File: src/rtl/dp_pkg.sv
// dp_pkg: shared enums, status bit positions and sign-extension helper for dp_seq_datapath.
// Latency: n/a (types and functions only).
// Backpressure: n/a. DP_CARRY_EN widens the status word to carry a C bit.
package dp_pkg;

  typedef enum logic [1:0] {ALU_ADD = 2'b00, ALU_SUB = 2'b01, ALU_AND = 2'b10, ALU_NOTB = 2'b11} aluop_e;
  typedef enum logic [1:0] {SH_PASS = 2'b00, SH_LSL1 = 2'b01, SH_LSR1 = 2'b10, SH_ASR1 = 2'b11} shift_e;
  typedef enum logic [1:0] {VS_C = 2'b00, VS_PC = 2'b01, VS_IMM8 = 2'b10, VS_MEM = 2'b11} vsel_e;
  typedef enum logic [2:0] {S_IDLE, S_LDA, S_LDB, S_EXEC, S_WB} state_e;

  localparam int ST_Z = 0;
  localparam int ST_N = 1;
  localparam int ST_V = 2;
  localparam int ST_C = 3;

`ifdef DP_CARRY_EN
  localparam int STATUS_W = 4;
`else
  localparam int STATUS_W = 3;
`endif

  localparam int SEXT_W = 64;

  // Sign-extend the low 'width' bits of value to SEXT_W bits; bits above width are ignored.
  function automatic logic [SEXT_W-1:0] sext(input logic [SEXT_W-1:0] value, input int width);
    logic signed [SEXT_W-1:0] t;
    t = value << (SEXT_W - width);
    return t >>> (SEXT_W - width);
  endfunction

endpackage

File: src/rtl/dp_regfile.sv
// dp_regfile: NREGS x WIDTH register file, one synchronous write port, two combinational read ports.
// Latency: reads same cycle, write visible the cycle after we.
// Backpressure: none; every write request is taken.
module dp_regfile #(
  parameter int WIDTH = 16,
  parameter int NREGS = 8,
  localparam int RA_W = $clog2(NREGS)
) (
  input  logic             clk,
  input  logic             rst_n,
  input  logic             we,
  input  logic [RA_W-1:0]  waddr,
  input  logic [WIDTH-1:0] wdata,
  input  logic [RA_W-1:0]  raddr_a,
  output logic [WIDTH-1:0] rdata_a,
  input  logic [RA_W-1:0]  raddr_b,
  output logic [WIDTH-1:0] rdata_b
);

  logic [WIDTH-1:0] mem [NREGS];

  // Storage: cleared on reset, single write port.
  always_ff @(posedge clk or negedge rst_n) begin
    if (!rst_n) begin
      for (int i = 0; i < NREGS; i++) mem[i] <= '0;
    end else if (we) begin
      mem[waddr] <= wdata;
    end
  end

  assign rdata_a = mem[raddr_a];
  assign rdata_b = mem[raddr_b];

endmodule

File: src/rtl/dp_seq_datapath.sv
// dp_seq_datapath: self-sequencing regfile/shifter/ALU datapath (IDLE->LDA->LDB->EXEC->WB).
// Latency: start accepted at cycle 0, done pulses at cycle 4, register write visible at cycle 5.
// Backpressure: start honoured only in IDLE, dropped while busy. DP_CARRY_EN adds status C bit.
module dp_seq_datapath
  import dp_pkg::*;
#(
  parameter int WIDTH  = 16,
  parameter int NREGS  = 8,
  parameter int PC_W   = 8,
  parameter int IMM5_W = 5,
  parameter int IMM8_W = 8,
  localparam int RA_W  = $clog2(NREGS)
) (
  input  logic                clk,
  input  logic                rst_n,
  input  logic                start,
  output logic                busy,
  output logic                done,
  input  logic [RA_W-1:0]     rn,
  input  logic [RA_W-1:0]     rm,
  input  logic [RA_W-1:0]     rd,
  input  logic [1:0]          shift,
  input  logic [1:0]          aluop,
  input  logic                asel,
  input  logic                bsel,
  input  logic [1:0]          vsel,
  input  logic                wb_en,
  input  logic                ld_status,
  input  logic [IMM5_W-1:0]   imm5,
  input  logic [IMM8_W-1:0]   imm8,
  input  logic [PC_W-1:0]     pc,
  input  logic [WIDTH-1:0]    mdata,
  output logic [WIDTH-1:0]    dp_out,
  output logic [STATUS_W-1:0] status
);

  typedef struct packed {
    logic [RA_W-1:0]   rn;
    logic [RA_W-1:0]   rm;
    logic [RA_W-1:0]   rd;
    shift_e            shift;
    aluop_e            aluop;
    logic              asel;
    logic              bsel;
    vsel_e             vsel;
    logic              wb_en;
    logic              ld_status;
    logic [IMM5_W-1:0] imm5;
    logic [IMM8_W-1:0] imm8;
    logic [PC_W-1:0]   pc;
  } cmd_t;

  state_e               state, state_nxt;
  cmd_t                 cmd;
  logic [WIDTH-1:0]     a, b, c;
  logic [STATUS_W-1:0]  status_q;
  logic [WIDTH-1:0]     rd_a, rd_b, b_shf, ain, bin, alu_res, wb_dat;
  logic                 alu_v;
  logic                 rf_we;
  logic                 accept;
`ifdef DP_CARRY_EN
  logic                 alu_c;
`endif

  assign accept = (state == S_IDLE) && start;
  assign busy   = (state != S_IDLE);
  assign done   = (state == S_WB);
  assign dp_out = c;
  assign status = status_q;

  // FSM state register.
  always_ff @(posedge clk or negedge rst_n) begin
    if (!rst_n) state <= S_IDLE;
    else        state <= state_nxt;
  end

  // FSM next state: only IDLE waits for start, every other step is unconditional.
  always_comb begin
    state_nxt = state;
    case (state)
      S_IDLE:  if (start) state_nxt = S_LDA;
      S_LDA:   state_nxt = S_LDB;
      S_LDB:   state_nxt = S_EXEC;
      S_EXEC:  state_nxt = S_WB;
      S_WB:    state_nxt = S_IDLE;
      default: state_nxt = S_IDLE;
    endcase
  end

  // Command capture on acceptance so the controller may move on immediately.
  always_ff @(posedge clk or negedge rst_n) begin
    if (!rst_n) begin
      cmd <= '0;
    end else if (accept) begin
      cmd.rn        <= rn;
      cmd.rm        <= rm;
      cmd.rd        <= rd;
      cmd.shift     <= shift_e'(shift);
      cmd.aluop     <= aluop_e'(aluop);
      cmd.asel      <= asel;
      cmd.bsel      <= bsel;
      cmd.vsel      <= vsel_e'(vsel);
      cmd.wb_en     <= wb_en;
      cmd.ld_status <= ld_status;
      cmd.imm5      <= imm5;
      cmd.imm8      <= imm8;
      cmd.pc        <= pc;
    end
  end

  // Single-bit shifter on the B operand.
  always_comb begin
    b_shf = b;
    case (cmd.shift)
      SH_PASS: b_shf = b;
      SH_LSL1: b_shf = {b[WIDTH-2:0], 1'b0};
      SH_LSR1: b_shf = {1'b0, b[WIDTH-1:1]};
      SH_ASR1: b_shf = {b[WIDTH-1], b[WIDTH-1:1]};
      default: b_shf = b;
    endcase
  end

  assign ain = cmd.asel ? '0 : a;
  assign bin = cmd.bsel ? WIDTH'(sext(SEXT_W'(cmd.imm5), IMM5_W)) : b_shf;

  // ALU with signed-overflow flag; carry path only exists when DP_CARRY_EN is set.
  always_comb begin
    alu_res = '0;
    alu_v   = 1'b0;
`ifdef DP_CARRY_EN
    alu_c   = 1'b0;
`endif
    case (cmd.aluop)
      ALU_ADD: begin
`ifdef DP_CARRY_EN
        {alu_c, alu_res} = {1'b0, ain} + {1'b0, bin};
`else
        alu_res = ain + bin;
`endif
        alu_v = (ain[WIDTH-1] == bin[WIDTH-1]) && (alu_res[WIDTH-1] != ain[WIDTH-1]);
      end
      ALU_SUB: begin
`ifdef DP_CARRY_EN
        // Top bit of 2^WIDTH + a - b is 1 exactly when no borrow occurs.
        {alu_c, alu_res} = {1'b1, ain} - {1'b0, bin};
`else
        alu_res = ain - bin;
`endif
        alu_v = (ain[WIDTH-1] != bin[WIDTH-1]) && (alu_res[WIDTH-1] != ain[WIDTH-1]);
      end
      ALU_AND:  alu_res = ain & bin;
      ALU_NOTB: alu_res = ~bin;
      default:  alu_res = '0;
    endcase
  end

  // Operand latches, result register and status flags, each in its own FSM step.
  always_ff @(posedge clk or negedge rst_n) begin
    if (!rst_n) begin
      a        <= '0;
      b        <= '0;
      c        <= '0;
      status_q <= '0;
    end else begin
      if (state == S_LDA) a <= rd_a;
      if (state == S_LDB) b <= rd_b;
      if (state == S_EXEC) begin
        c <= alu_res;
        if (cmd.ld_status) begin
          status_q[ST_Z] <= (alu_res == '0);
          status_q[ST_N] <= alu_res[WIDTH-1];
          status_q[ST_V] <= alu_v;
`ifdef DP_CARRY_EN
          status_q[ST_C] <= alu_c;
`endif
        end
      end
    end
  end

  // Writeback source select; mdata is taken live in the WB cycle.
  always_comb begin
    wb_dat = c;
    case (cmd.vsel)
      VS_C:    wb_dat = c;
      VS_PC:   wb_dat = WIDTH'(cmd.pc);
      VS_IMM8: wb_dat = WIDTH'(sext(SEXT_W'(cmd.imm8), IMM8_W));
      VS_MEM:  wb_dat = mdata;
      default: wb_dat = c;
    endcase
  end

  assign rf_we = (state == S_WB) && cmd.wb_en;

  dp_regfile #(
    .WIDTH (WIDTH),
    .NREGS (NREGS)
  ) u_regfile (
    .clk     (clk),
    .rst_n   (rst_n),
    .we      (rf_we),
    .waddr   (cmd.rd),
    .wdata   (wb_dat),
    .raddr_a (cmd.rn),
    .rdata_a (rd_a),
    .raddr_b (cmd.rm),
    .rdata_b (rd_b)
  );

endmodule
File: config.mk
export PLATFORM = ihp-sg13g2
export DESIGN_NAME = dp_seq_datapath
export DESIGN_NICKNAME = d
export VERILOG_FILES = /design/src/rtl/dp_pkg.sv /design/src/rtl/dp_regfile.sv /design/src/rtl/dp_seq_datapath.sv
export SDC_FILE = /design/constraint.sdc
export NUM_CORES = 1
export LEC_CHECK = 0
export BUFFER_PORTS_ARGS = -buffer_cell sg13g2_buf_1
export CAP_MARGIN = 20
export CORE_ASPECT_RATIO = 0.6
export CORE_UTILIZATION = 45
export DETAILED_ROUTE_END_ITERATION = 16
export GPL_TIMING_DRIVEN = 0
export PLACE_DENSITY = 0.63
export SLEW_MARGIN = 40
export SYNTH_ARGS = -nofsm -noshare
export SYNTH_HDL_FRONTEND = slang
export SYNTH_HIERARCHICAL = 1
export SYNTH_SLANG_ARGS = --single-unit
File: constraint.sdc
create_clock -name clk -period 2.5 [get_ports clk]
set_input_delay 0.125 -clock clk [delete_from_list [all_inputs] [get_ports clk]]
set_output_delay 0.125 -clock clk [all_outputs]
set_load 0.01 [all_outputs]
==> results.tsv, run 1 <==
stage	metric	value	unit
synthesis	share of the synthesized area in the top cell type	0.418	
drt	routed wire length	69800	µm
floorplan	number of rows in the core area	48	
setup_path	worst-path fanout max	8	
clocking	clock edge transition at the registers on the reported setup and hold paths	0.03	ns
sta	final hold violations	0	
clocking	worst-skew pair later-pin latency	0.26	ns
layout	fraction of final layout cells with drive strength greater than 1	0.143	
sta	portion of the clock cycle consumed by the worst path in the final layout	1.21	
job	max cap viols	0	
synthesis	most used flip-flop cell after synthesis	dfrbpq_1	
layout	footprint of the flip-flops and latches	10900	µm²
layout	relative area change from synthesis to final layout	16.5	%
clocking	clock sinks	222	
pwr	power per cell area	724	nW/µm²
sta	Peak Freq	0.330	GHz
placement	count of input and output buffers	79	
floorplan	Top-Level Pins	80	
sta	setup clock skew after layout	0.00775	ns
clocking	buffer cell driving the clock tree root	buf_16	
drt	Final ANT Viol Nets	0	
grt	overall overflow remaining after global route	0	
floorplan	total die area	76400	µm²
floorplan	Core Region	56200	µm²
clocking	H-tree depth reported by CTS	2	
worst_hold_path	worst min-delay path class	in2reg	
grt	number of antenna violations at the first check in global routing	0	
status	failing checks	setup timing	
sta	# setup viols final	10	
synthesis	gate count after technology mapping	1313	
clocking	CTS max path bufs	3	
setup_path	crit start category	flip-flop	
synthesis	most area-consuming cells after synthesis	dfrbpq_1, mux2_1, mux4_1	
synthesis	syn_area_per_cell	19.8	µm²
clocking	CTS buffer count	33	
placement	half-perimeter wire length of the detailed placement result	55100	µm
layout	Fill cells	2965	
drt	routed length per placed instance	42.4	µm
synthesis	post-synthesis instance area	26000	µm²
layout	combined area of the multi-input logic cells	13400	µm²
synthesis	most common library cells after synthesis	mux2_1, dfrbpq_1, nand2_1	
synthesis	number of warnings issued by yosys	4	
floorplan	die height	221	µm
drt	total number of vias	11900	
sta	setup ws final	-0.526	ns
pwr	Leakage Power	1840	nW
drt	number of iterations in the first detailed-routing pass	5	
placement	last weighted congestion value of the routability-driven placer	0.522	
drt	post-DR vias/cell	7.26	
floorplan	starting utilization of the core area	0.463	
setup_path	Worst Path Required	2.63	ns
sta	count of pins over their slew limit	0	
synthesis	share of synthesized area occupied by flip-flops and latches	0.418	
clocking	TritonCTS clock tree	done	
grt	Total GRT Usage	0.116	
sta	Tightest Pin Transition	0.544	ns
floorplan	horizontal die dimension	345	µm
sta	min Tclk post-route	3.03	ns
synthesis	net count after synthesis	1372	
floorplan	num tapcells	0	
status	status	finished with violations	
sta	max-fanout violation count	0	
grt	via count of the first global-routing pass	12500	
synthesis	biggest area consumer among synthesized cells	dfrbpq_1	
drt	Detailed Route Iter0 Violations	679	
sta	unrepaired setup endpoints after global routing	true	
synthesis	dominant cell by count in the synthesized netlist	mux2_1	
drt	count of unresolved DRC violations after routing	0	
pwr	maximum vdd ir drop	0.0138	V
synthesis	#FFs+latches synth	222	
setup_path	endpoint type of the worst setup path	flip-flop	
synthesis	number of distinct standard cells referenced by the synthesized netlist	45	
sta	Setup TNS Final	-2.69	ns
sta	Worst slew margin	0.783	
setup_path	Setup Crit Path Kind	reg2reg	
layout	Nets	1705	
placement	instance area after placement	27400	µm²
layout	cell area after layout	30300	µm²
setup_path	CP Data Arrival Time	3.16	ns
grt	first-pass GRT wire length	99700	µm
layout	antenna fix cells	0	
grt	maximum number of pins on one net before global-route repair	9	
## logic make-up after synthesis
logic type	after synthesis	share of synthesized area
AND/OR/NAND/NOR	353	0.119
multiplexers	331	0.291
AO/OA/AOI/OAI	233	0.0963
flip-flops	222	0.418
buffers and inverters	162	0.0692
XOR/XNOR	12	0.00670
## through the flow
step	power [mW]	utilization	hold slack [ns]	std cells	setup WS [ns]
final	21.9	0.539	0.0581	1645	-0.526
after global routing	22.8	0.539	0.0281	1645	-0.637
after CTS	21.3	0.532	0.0152	1609	-0.372
after detailed placement	17.4	0.487	0.292	1504	-1.38
after global placement	16.8	0.473	0.285	1392	-3.34
after floorplan	14.3	-	0.222	1313	0.0906
## critical path, cell delays in order, from the launching register on
cell and delay, ns:
dfrbpq_1 0.18, buf_1 0.16, buf_2 0.21, buf_1 0.26, buf_2 0.25, buf_1 0.22, buf_2 0.22, buf_8 0.12
buf_1 0.23, nand4_1 0.23, a21oi_1 0.15, nand2b_1 0.10, nor4_2 0.19, and4_1 0.23, a21o_1 0.13
## sequential cells by signal, summed over array words and instances (netlist names)
register and flops:
status 3, b 16, a 16, u_regfile/mem 128, state 3, dp_out 16
cmd 40
## layer usage
layer,part of all wire,vias up,track usage,wire length (µm)
Metal5,0.016,-,0.00618,1130
Metal4,0.037,47,0.00212,2550
Metal3,0.54,485,0.236,38000
Metal2,0.40,5671,0.216,28100
Metal1,-,5738,-,-
## path summary, 6_finish.rpt
check / startpoint / end / slack [ns] / cells past startpoint
setup / recovery: cmd[27] / status[0] / -0.53 / 14
hold / removal: imm5[4] / cmd[20] / 0.06 / 2
setup reg to reg: cmd[27] / status[0] / -0.53 / 14
hold reg to reg: dp_out[0] / dp_out[0] / 0.31 / 2
max in group asynchronous: rst_n / dp_out[4] / 1.25 / 6
min in group asynchronous: rst_n / cmd[28] / 0.47 / 3
## final cells by class
| type | count | share of cell area |
|---|---|---|
| Multi-Input combinational cell | 929 | 0.444 |
| Sequential cell | 222 | 0.359 |
| Timing Repair Buffer | 299 | 0.0872 |
| Buffer | 127 | 0.0533 |
| Clock buffer | 33 | 0.0494 |
| Inverter | 34 | 0.00701 |
| Clock inverter | 1 | 0.000240 |
## repair_timing
action / in CTS / in global routing
setup buffers: 71 / 42
setup endpoints to repair: 15 / 11
hold buffers: 0 / 0
pin swaps: 47 / 34
resized for setup: 76 / 23
## cells in the final DEF, fill, tap and decap left out, types with 17 or more instances in the layout
cell / count
nand2_1: 100
mux4_1: 75
a22oi_1: 17
nor2_1: 63
dfrbpq_1: 219
o21ai_1: 88
buf_16: 42
nand3_1: 37
mux2_1: 227
a221oi_1: 41
mux2_2: 29
a21oi_1: 45
nand2b_1: 17
buf_8: 36
a21o_1: 29
buf_1: 315
nor3_1: 27
inv_1: 27
buf_4: 21
buf_2: 45
## power breakdown
| group | internal [mW] | switching (mW) |
|---|---|---|
| Sequential | 6.76 | 0.738 |
| Clock | 1.92 | 1.09 |
| Combinational | 5.56 | 5.87 |
Note: power is estimated with default switching activity, not from simulation.
==> inputs of run 2 (changes only) <==
--- a/config.mk
+++ b/config.mk
@@ -5,7 +5,7 @@
 export SDC_FILE = /design/constraint.sdc
 export NUM_CORES = 1
 export LEC_CHECK = 0
-export BUFFER_PORTS_ARGS = -buffer_cell sg13g2_buf_1
+export BUFFER_PORTS_ARGS = -buffer_cell sg13g2_buf_2
 export CAP_MARGIN = 20
 export CORE_ASPECT_RATIO = 0.6
 export CORE_UTILIZATION = 45
@@ -15,5 +15,4 @@
 export SLEW_MARGIN = 40
 export SYNTH_ARGS = -nofsm -noshare
 export SYNTH_HDL_FRONTEND = slang
-export SYNTH_HIERARCHICAL = 1
 export SYNTH_SLANG_ARGS = --single-unit
==> run 2 against run 1 <==
Against the previous run: die area about the same; clock skew decreased by 0.0013 ns; the run still ends with setup timing unresolved; sequential cell count unchanged; critical path depth increased by 5; area after synthesis about the same; utilization decreased by 0.19 points; cell count increased by 13%; maximum frequency increased by 7.2%; first-iteration DRC count increased by 18%.
==> results.tsv, run 2 <==
stage	metric	value	unit	change
placement	count of input and output buffers	79		unchanged
layout	max reg flops	128		unchanged
setup_path	Worst Path Required	2.63	ns	about the same
clocking	TritonCTS clock tree	done		unchanged
placement	last weighted congestion value of the routability-driven placer	0.589		was 0.522
floorplan	Core Region	56200	µm²	unchanged
setup_path	Setup Crit Path Kind	reg2reg		unchanged
worst_hold_path	origin of the worst min-delay path	aluop[1]		was imm5[4]
placement	half-perimeter wire length of the detailed placement result	60000	µm	was 55100 µm
synthesis	dominant cell by count in the synthesized netlist	dfrbpq_1		was mux2_1
clocking	clock sinks	222		unchanged
sta	Peak Freq	0.354	GHz	was 0.330 GHz
worst_hold_path	worst min-delay path class	in2reg		unchanged
sta	portion of the clock cycle consumed by the worst path in the final layout	1.13		was 1.21
sta	max-fanout violation count	0		unchanged
setup_path	worst reg2reg path endpoint	status[0]		unchanged
drt	Final ANT Viol Nets	0		unchanged
worst_hold_path	Hold Path End	cmd[28]		was cmd[20]
setup_path	endpoint type of the worst setup path	flip-flop		unchanged
sta	Final Hold Slack	0.0593	ns	was 0.0581 ns
synthesis	share of synthesized area occupied by flip-flops and latches	0.419		was 0.418
worst_hold_path	worst hold path depth	2		unchanged
setup_path	depth of the worst register-to-register path	19		was 14
setup_path	startpoint of the most critical register-to-register path	cmd[29]		was cmd[27]
grt	Total GRT Usage	0.127		was 0.116
synthesis	most common library cells after synthesis	dfrbpq_1, buf_1, a21oi_1		was mux2_1, dfrbpq_1, nand2_1
floorplan	number of rows in the core area	48		unchanged
layout	fraction of final layout cells with drive strength greater than 1	0.127		was 0.143
floorplan	num tapcells	0		unchanged
grt	maximum number of pins on one net before global-route repair	9		unchanged
drt	total number of vias	13200		was 11900
status	status	finished with violations		unchanged
layout	antenna fix cells	0		unchanged
synthesis	share of the synthesized area in the top cell type	0.419		was 0.418
synthesis	most used flip-flop cell after synthesis	dfrbpq_1		unchanged
grt	first-pass GRT wire length	109000	µm	was 99700 µm
floorplan	total die area	76300	µm²	was 76400 µm²
sta	Worst slew margin	0.769		was 0.783
floorplan	die height	221	µm	about the same
layout	Biggest register	u_regfile.mem		was u_regfile/mem
sta	min Tclk post-route	2.82	ns	was 3.03 ns
job	max cap viols	0		unchanged
synthesis	post-synthesis instance area	26000	µm²	about the same
synthesis	#FFs+latches synth	222		unchanged
sta	setup clock skew after layout	0.00647	ns	was 0.00775 ns
clocking	CTS max path bufs	3		unchanged
drt	routed length per placed instance	40.9	µm	was 42.4 µm
grt	via count of the first global-routing pass	13800		was 12500
sta	setup ws final	-0.322	ns	was -0.526 ns
drt	count of unresolved DRC violations after routing	0		unchanged
sta	count of pins over their slew limit	0		unchanged
floorplan	Top-Level Pins	80		unchanged
drt	routed wire length	75800	µm	was 69800 µm
sta	unrepaired setup endpoints after global routing	true		unchanged
layout	largest registers	u_regfile.mem: 128 flops, cmd: 40 flops		was u_regfile/mem: 128 flops, cmd: 40 flops
sta	final hold violations	0		unchanged
drt	Detailed Route Iter0 Violations	803		was 679
synthesis	most area-consuming cells after synthesis	dfrbpq_1, mux4_1, mux2_1		was dfrbpq_1, mux2_1, mux4_1
setup_path	setup slack of the most critical reg-to-reg path	-0.32	ns	was -0.53 ns
synthesis	number of warnings issued by yosys	1		was 4
grt	number of antenna violations at the first check in global routing	0		unchanged
clocking	H-tree depth reported by CTS	2		unchanged
setup_path	worst-path fanout max	8		unchanged
drt	post-DR vias/cell	7.14		was 7.26
clocking	clock edge transition at the registers on the reported setup and hold paths	0.03	ns	about the same
clocking	worst-skew pair later-pin latency	0.26	ns	about the same
layout	relative area change from synthesis to final layout	16.2	%	was 16.5%
sta	Tightest Pin Transition	0.579	ns	was 0.544 ns
setup_path	crit start category	flip-flop		unchanged
clocking	CTS buffer count	33		unchanged
layout	most frequent cells in the layout	buf_1, dfrbpq_1, mux2_1, a21oi_1, nand2_1		was buf_1, mux2_1, dfrbpq_1, nand2_1, o21ai_1
synthesis	net count after synthesis	1587		was 1372
grt	overall overflow remaining after global route	0		unchanged
status	failing checks	setup timing		unchanged
synthesis	number of distinct standard cells referenced by the synthesized netlist	37		was 45
sta	# setup viols final	7		was 10
layout	Nets	1913		was 1705
layout	most common cell after layout, fill and taps aside	buf_1		unchanged
synthesis	gate count after technology mapping	1528		was 1313
clocking	CTS Hold Bufs	0		unchanged
floorplan	horizontal die dimension	345	µm	about the same
setup_path	CP Data Arrival Time	2.95	ns	was 3.16 ns
clocking	buffer cell driving the clock tree root	buf_16		unchanged
synthesis	biggest area consumer among synthesized cells	dfrbpq_1		unchanged
drt	number of iterations in the first detailed-routing pass	5		unchanged
floorplan	starting utilization of the core area	0.462		was 0.463
synthesis	syn_area_per_cell	17.0	µm²	was 19.8 µm²
[run 2: cell types whose count changed in the layout (fill, tap and decap cells not counted), moves of 13 or more]
cell / before / now
buf_2: 45 / 123
a221oi_1: 41 / 28
mux2_2: 29 / 1
nor2b_1: 16 / 48
o21ai_1: 88 / 123
buf_8: 36 / 11
nor2_1: 63 / 117
a21oi_1: 45 / 133
nand2_1: 100 / 133
mux2_1: 227 / 141
nand2b_1: 17 / 46
[run 2: critical path, stage by stage, from the launching register on]
cell      delay, ns
dfrbpq_2       0.19
buf_8          0.08
buf_16         0.07
mux2_1         0.15
buf_1          0.09
o21ai_1        0.09
o21ai_1        0.18
buf_2          0.18
o21ai_1        0.07
a221oi_1       0.10
buf_2          0.12
a22oi_1        0.07
buf_2          0.11
o21ai_1        0.10
and4_1         0.17
a221oi_1       0.18
or4_1          0.25
nor4_2         0.17
nand4_1        0.19
o21ai_1        0.12
[run 2: kinds of logic after synthesis]
group / count (synthesis) / share of synthesized area
simple gates: 515 / 0.170
compound gates: 348 / 0.133
flops: 222 / 0.419
buf+inv: 218 / 0.0678
mux: 214 / 0.205
xor+xnor: 11 / 0.00615
[run 2: per-stage QoR]
| stage | std cells | area, µm² | setup WS (ns) | TNS (ns) | utilization |
|---|---|---|---|---|---|
| after floorplan | 1528 | 26000 | 0.122 | 0 | - |
| after global placement | 1607 | 26700 | -0.799 | -136.01 | 0.475 |
| after detailed placement | 1731 | 27600 | -1.05 | -6.68 | 0.491 |
| after CTS | 1823 | 29800 | -0.220 | -0.774 | 0.531 |
| after global routing | 1853 | 30200 | -0.442 | -2.25 | 0.537 |
| final | 1853 | 30200 | -0.322 | -1.17 | 0.537 |
[run 2: worst max-delay path by stage]
stage               cells past startpoint                end  slack, ns     from
global placement                        1  u_regfile.mem[49]      -0.80    rst_n
floorplan                              18          status[0]       0.12  cmd[30]
global route                           18          status[0]      -0.44  cmd[29]
finish                                 19          status[0]      -0.32  cmd[29]
CTS                                    19          status[0]      -0.22  cmd[29]
detailed placement                     18          status[0]      -1.05  cmd[29]
[run 2: layout make-up]
class	count	area [µm²]
inverters	26	145
clock buffers	33	1500
fillers	3105	26000
flip-flops and latches	222	10900
repair buffers	301	2640
plain buffers	182	1510
clock inverters	1	7.26
multi-input cells	1088	13500
[run 2: routing by layer]
metal	global-route usage	wire length (µm)	vias to the layer above
Metal2	0.230	29200	6341
Metal5	0.00446	977	-
Metal3	0.265	43000	509
Metal1	-	-	6326
Metal4	0.00240	2570	55
[run 2: what timing repair did]
item                                    4_1_cts  5_1_grt
setup buffers                                67       34
resized for setup                            70       29
pin swaps                                    46       41
endpoints found under the hold margin         0        0
endpoints found under the setup margin       14       10
Power of run 2 is left out: the tool's default activity adds up to more than one toggle a clock period on the data nets, which glitch-free logic cannot reach.
==> inputs of run 3 (changes only) <==
--- a/config.mk
+++ b/config.mk
@@ -12,6 +12,7 @@
 export DETAILED_ROUTE_END_ITERATION = 16
 export GPL_TIMING_DRIVEN = 0
 export PLACE_DENSITY = 0.63
+export SKIP_CTS_REPAIR_TIMING = 1
 export SLEW_MARGIN = 40
 export SYNTH_ARGS = -nofsm -noshare
 export SYNTH_HDL_FRONTEND = slang
==> run 3 against run 2 <==
Against the previous run: the run still ends with setup timing unresolved; non-clock buffer count shrank 33; design area is 1.0% lower; wire length shrank 1.0%; via count is 1.8% lower; first-iteration DRC count grew 3.6%; cell count decreased by 1.8%; die area stayed put; critical endpoint unchanged.
==> results.tsv, run 3 (synthesis results as in run 2) <==
stage	metric	value	unit	change
sta	Peak Freq	0.347	GHz	was 0.354 GHz
setup_path	Setup crit start	cmd[29]		unchanged
clocking	clock edge transition at the registers on the reported setup and hold paths	0.03	ns	about the same
setup_path	most frequent CP cell	o21ai_1		unchanged
setup_path	Setup Crit Path Kind	reg2reg		unchanged
grt	Total GRT Usage	0.125		was 0.127
layout	antenna fix cells	0		unchanged
setup_path	worst-path fanout max	8		unchanged
layout	max reg flops	128		unchanged
setup_path	crit start category	flip-flop		unchanged
setup_path	depth of the worst register-to-register path	23		was 19
placement	half-perimeter wire length of the detailed placement result	60000	µm	unchanged
placement	Cell Count Post-Placement	1731		unchanged
grt	number of antenna violations at the first check in global routing	0		unchanged
sta	Tightest Pin Transition	0.591	ns	was 0.579 ns
floorplan	number of rows in the core area	48		unchanged
setup_path	startpoint of the most critical register-to-register path	cmd[29]		unchanged
floorplan	total die area	76300	µm²	unchanged
layout	Fill cells	3104		was 3105
setup_path	library cell contributing the largest single delay on the critical path	nand4_1		was or4_1
floorplan	starting utilization of the core area	0.462		unchanged
clocking	buffer cell driving the clock tree root	buf_16		unchanged
clocking	CTS buffer count	33		unchanged
drt	number of iterations in the first detailed-routing pass	5		unchanged
setup_path	biggest cell delay along the critical path	0.27	ns	was 0.25 ns
floorplan	horizontal die dimension	345	µm	unchanged
sta	Worst slew margin	0.764		was 0.769
setup_path	endpoint type of the worst setup path	flip-flop		unchanged
floorplan	Core Region	56200	µm²	unchanged
grt	first-pass GRT wire length	107000	µm	was 109000 µm
placement	last weighted congestion value of the routability-driven placer	0.589		unchanged
layout	fraction of final layout cells with drive strength greater than 1	0.120		was 0.127
clocking	CTS max path bufs	3		unchanged
grt	overall overflow remaining after global route	0		unchanged
grt	via count of the first global-routing pass	13500		was 13800
status	failing checks	setup timing		unchanged
sta	count of pins over their slew limit	0		unchanged
drt	Final ANT Viol Nets	0		unchanged
floorplan	num tapcells	0		unchanged
grt	maximum number of pins on one net before global-route repair	9		unchanged
layout	Util after Layout	0.532		was 0.537
layout	most common cell after layout, fill and taps aside	buf_1		unchanged
setup_path	Worst Path Required	2.65	ns	was 2.63 ns
setup_path	CP Data Arrival Time	3.03	ns	was 2.95 ns
sta	unrepaired setup endpoints after global routing	true		unchanged
job	max cap viols	0		unchanged
layout	Nets	1880		was 1913
drt	routed length per placed instance	41.2	µm	was 40.9 µm
layout	largest registers	u_regfile.mem: 128 flops, cmd: 40 flops		unchanged
layout	most frequent cells in the layout	buf_1, dfrbpq_1, mux2_1, a21oi_1, nand2_1		unchanged
layout	relative area change from synthesis to final layout	15.0	%	was 16.2%
sta	final hold violations	0		unchanged
setup_path	worst reg2reg path endpoint	status[0]		unchanged
drt	total number of vias	13000		was 13200
drt	count of unresolved DRC violations after routing	0		unchanged
clocking	H-tree depth reported by CTS	2		unchanged
sta	setup ws final	-0.381	ns	was -0.322 ns
setup_path	setup slack of the most critical reg-to-reg path	-0.38	ns	was -0.32 ns
layout	post-route insts no fill	1820		was 1853
sta	# setup viols final	9		was 7
sta	min Tclk post-route	2.88	ns	was 2.82 ns
setup_path	CP cell instances	buf_8 > buf_16 > buf_4 > buf_8 > nand2_1 > nand3_1 > buf_2 > a21oi_1 > o21ai_1 > o21ai_1 > buf_4 > nand4_1 > nand4_1 > buf_4 > buf_1 > buf_1 > a21o_1 > a21oi_2 > a221oi_1 > mux2_1 > o21ai_1 > buf_1 > o21ai_1		was buf_8 > buf_16 > mux2_1 > buf_1 > o21ai_1 > o21ai_1 > buf_2 > o21ai_1 > a221oi_1 > buf_2 > a22oi_1 > buf_2 > o21ai_1 > and4_1 > a221oi_1 > or4_1 > nor4_2 > nand4_1 > o21ai_1
drt	routed wire length	75000	µm	was 75800 µm
sta	setup clock skew after layout	0.0104	ns	was 0.00647 ns
clocking	worst-skew pair later-pin latency	0.26	ns	about the same
sta	Setup TNS Final	-1.49	ns	was -1.17 ns
clocking	TritonCTS clock tree	done		unchanged
placement	count of input and output buffers	79		unchanged
status	status	finished with violations		unchanged
setup_path	destination of the critical timing path	status[0]		unchanged
floorplan	die height	221	µm	unchanged
drt	Detailed Route Iter0 Violations	832		was 803
worst_hold_path	worst min-delay path class	in2reg		unchanged
floorplan	Top-Level Pins	80		unchanged
sta	portion of the clock cycle consumed by the worst path in the final layout	1.15		was 1.13
clocking	clock sinks	222		unchanged
sta	max-fanout violation count	0		unchanged
drt	post-DR vias/cell	7.14		about the same
layout	Biggest register	u_regfile.mem		unchanged
run 3: cell count changes in the layout (fill, tap and decap cells not counted), sizes merged:
cell  previous run  this run
buf            516       483
run 3: how the worst min path moves through the flow:
stage	from	end	slack, ns	cells past startpoint
after CTS	aluop[1]	cmd[28]	0.03	2
final	aluop[1]	cmd[28]	0.05	2
after global routing	aluop[1]	cmd[28]	0.03	2
after global placement	status[0]	status[0]	0.28	2
after detailed placement	u_regfile.mem[125]	u_regfile.mem[125]	0.29	2
after floorplan	rst_n	a[0]	0.22	0
run 3: stage by stage:
step	setup slack, ns	hold slack, ns	cell area (µm²)
finish	-0.381	0.0541	29900
global route	-0.548	0.0268	29900
CTS	-1.07	0.0281	29100
detailed placement	-1.05	0.289	27600
global placement	-0.799	0.278	26700
floorplan	0.122	0.222	26000
run 3: area by class of cell:
cell class	count	area [µm²]	area share
sequential	222	10900	0.364
inverter	26	147	0.00492
timing repair buffer	262	2260	0.0757
clock buffer	33	1500	0.0501
buffer	188	1600	0.0535
multi-input combinational	1088	13500	0.451
clock inverter	1	7.26	0.000243
run 3: worst max-delay path, delay by kind of cell, from the launching register on:
family | cells | cell delay, ns
buffers and inverters | 10 | 0.97
AOI/OAI and AO/OA | 8 | 0.89
and+or+nand+nor | 4 | 0.51
muxes | 1 | 0.20
DFF | 1 | 0.19
run 3: layer usage:
layer / routed length (µm) / up-vias / GRT usage
Metal1: - / 6267 / -
Metal4: 2230 / 47 / 0.00190
Metal2: 29000 / 6238 / 0.224
Metal5: 926 / - / 0.00482
Metal3: 42900 / 446 / 0.262
Power of run 3 is left out for the same reason.
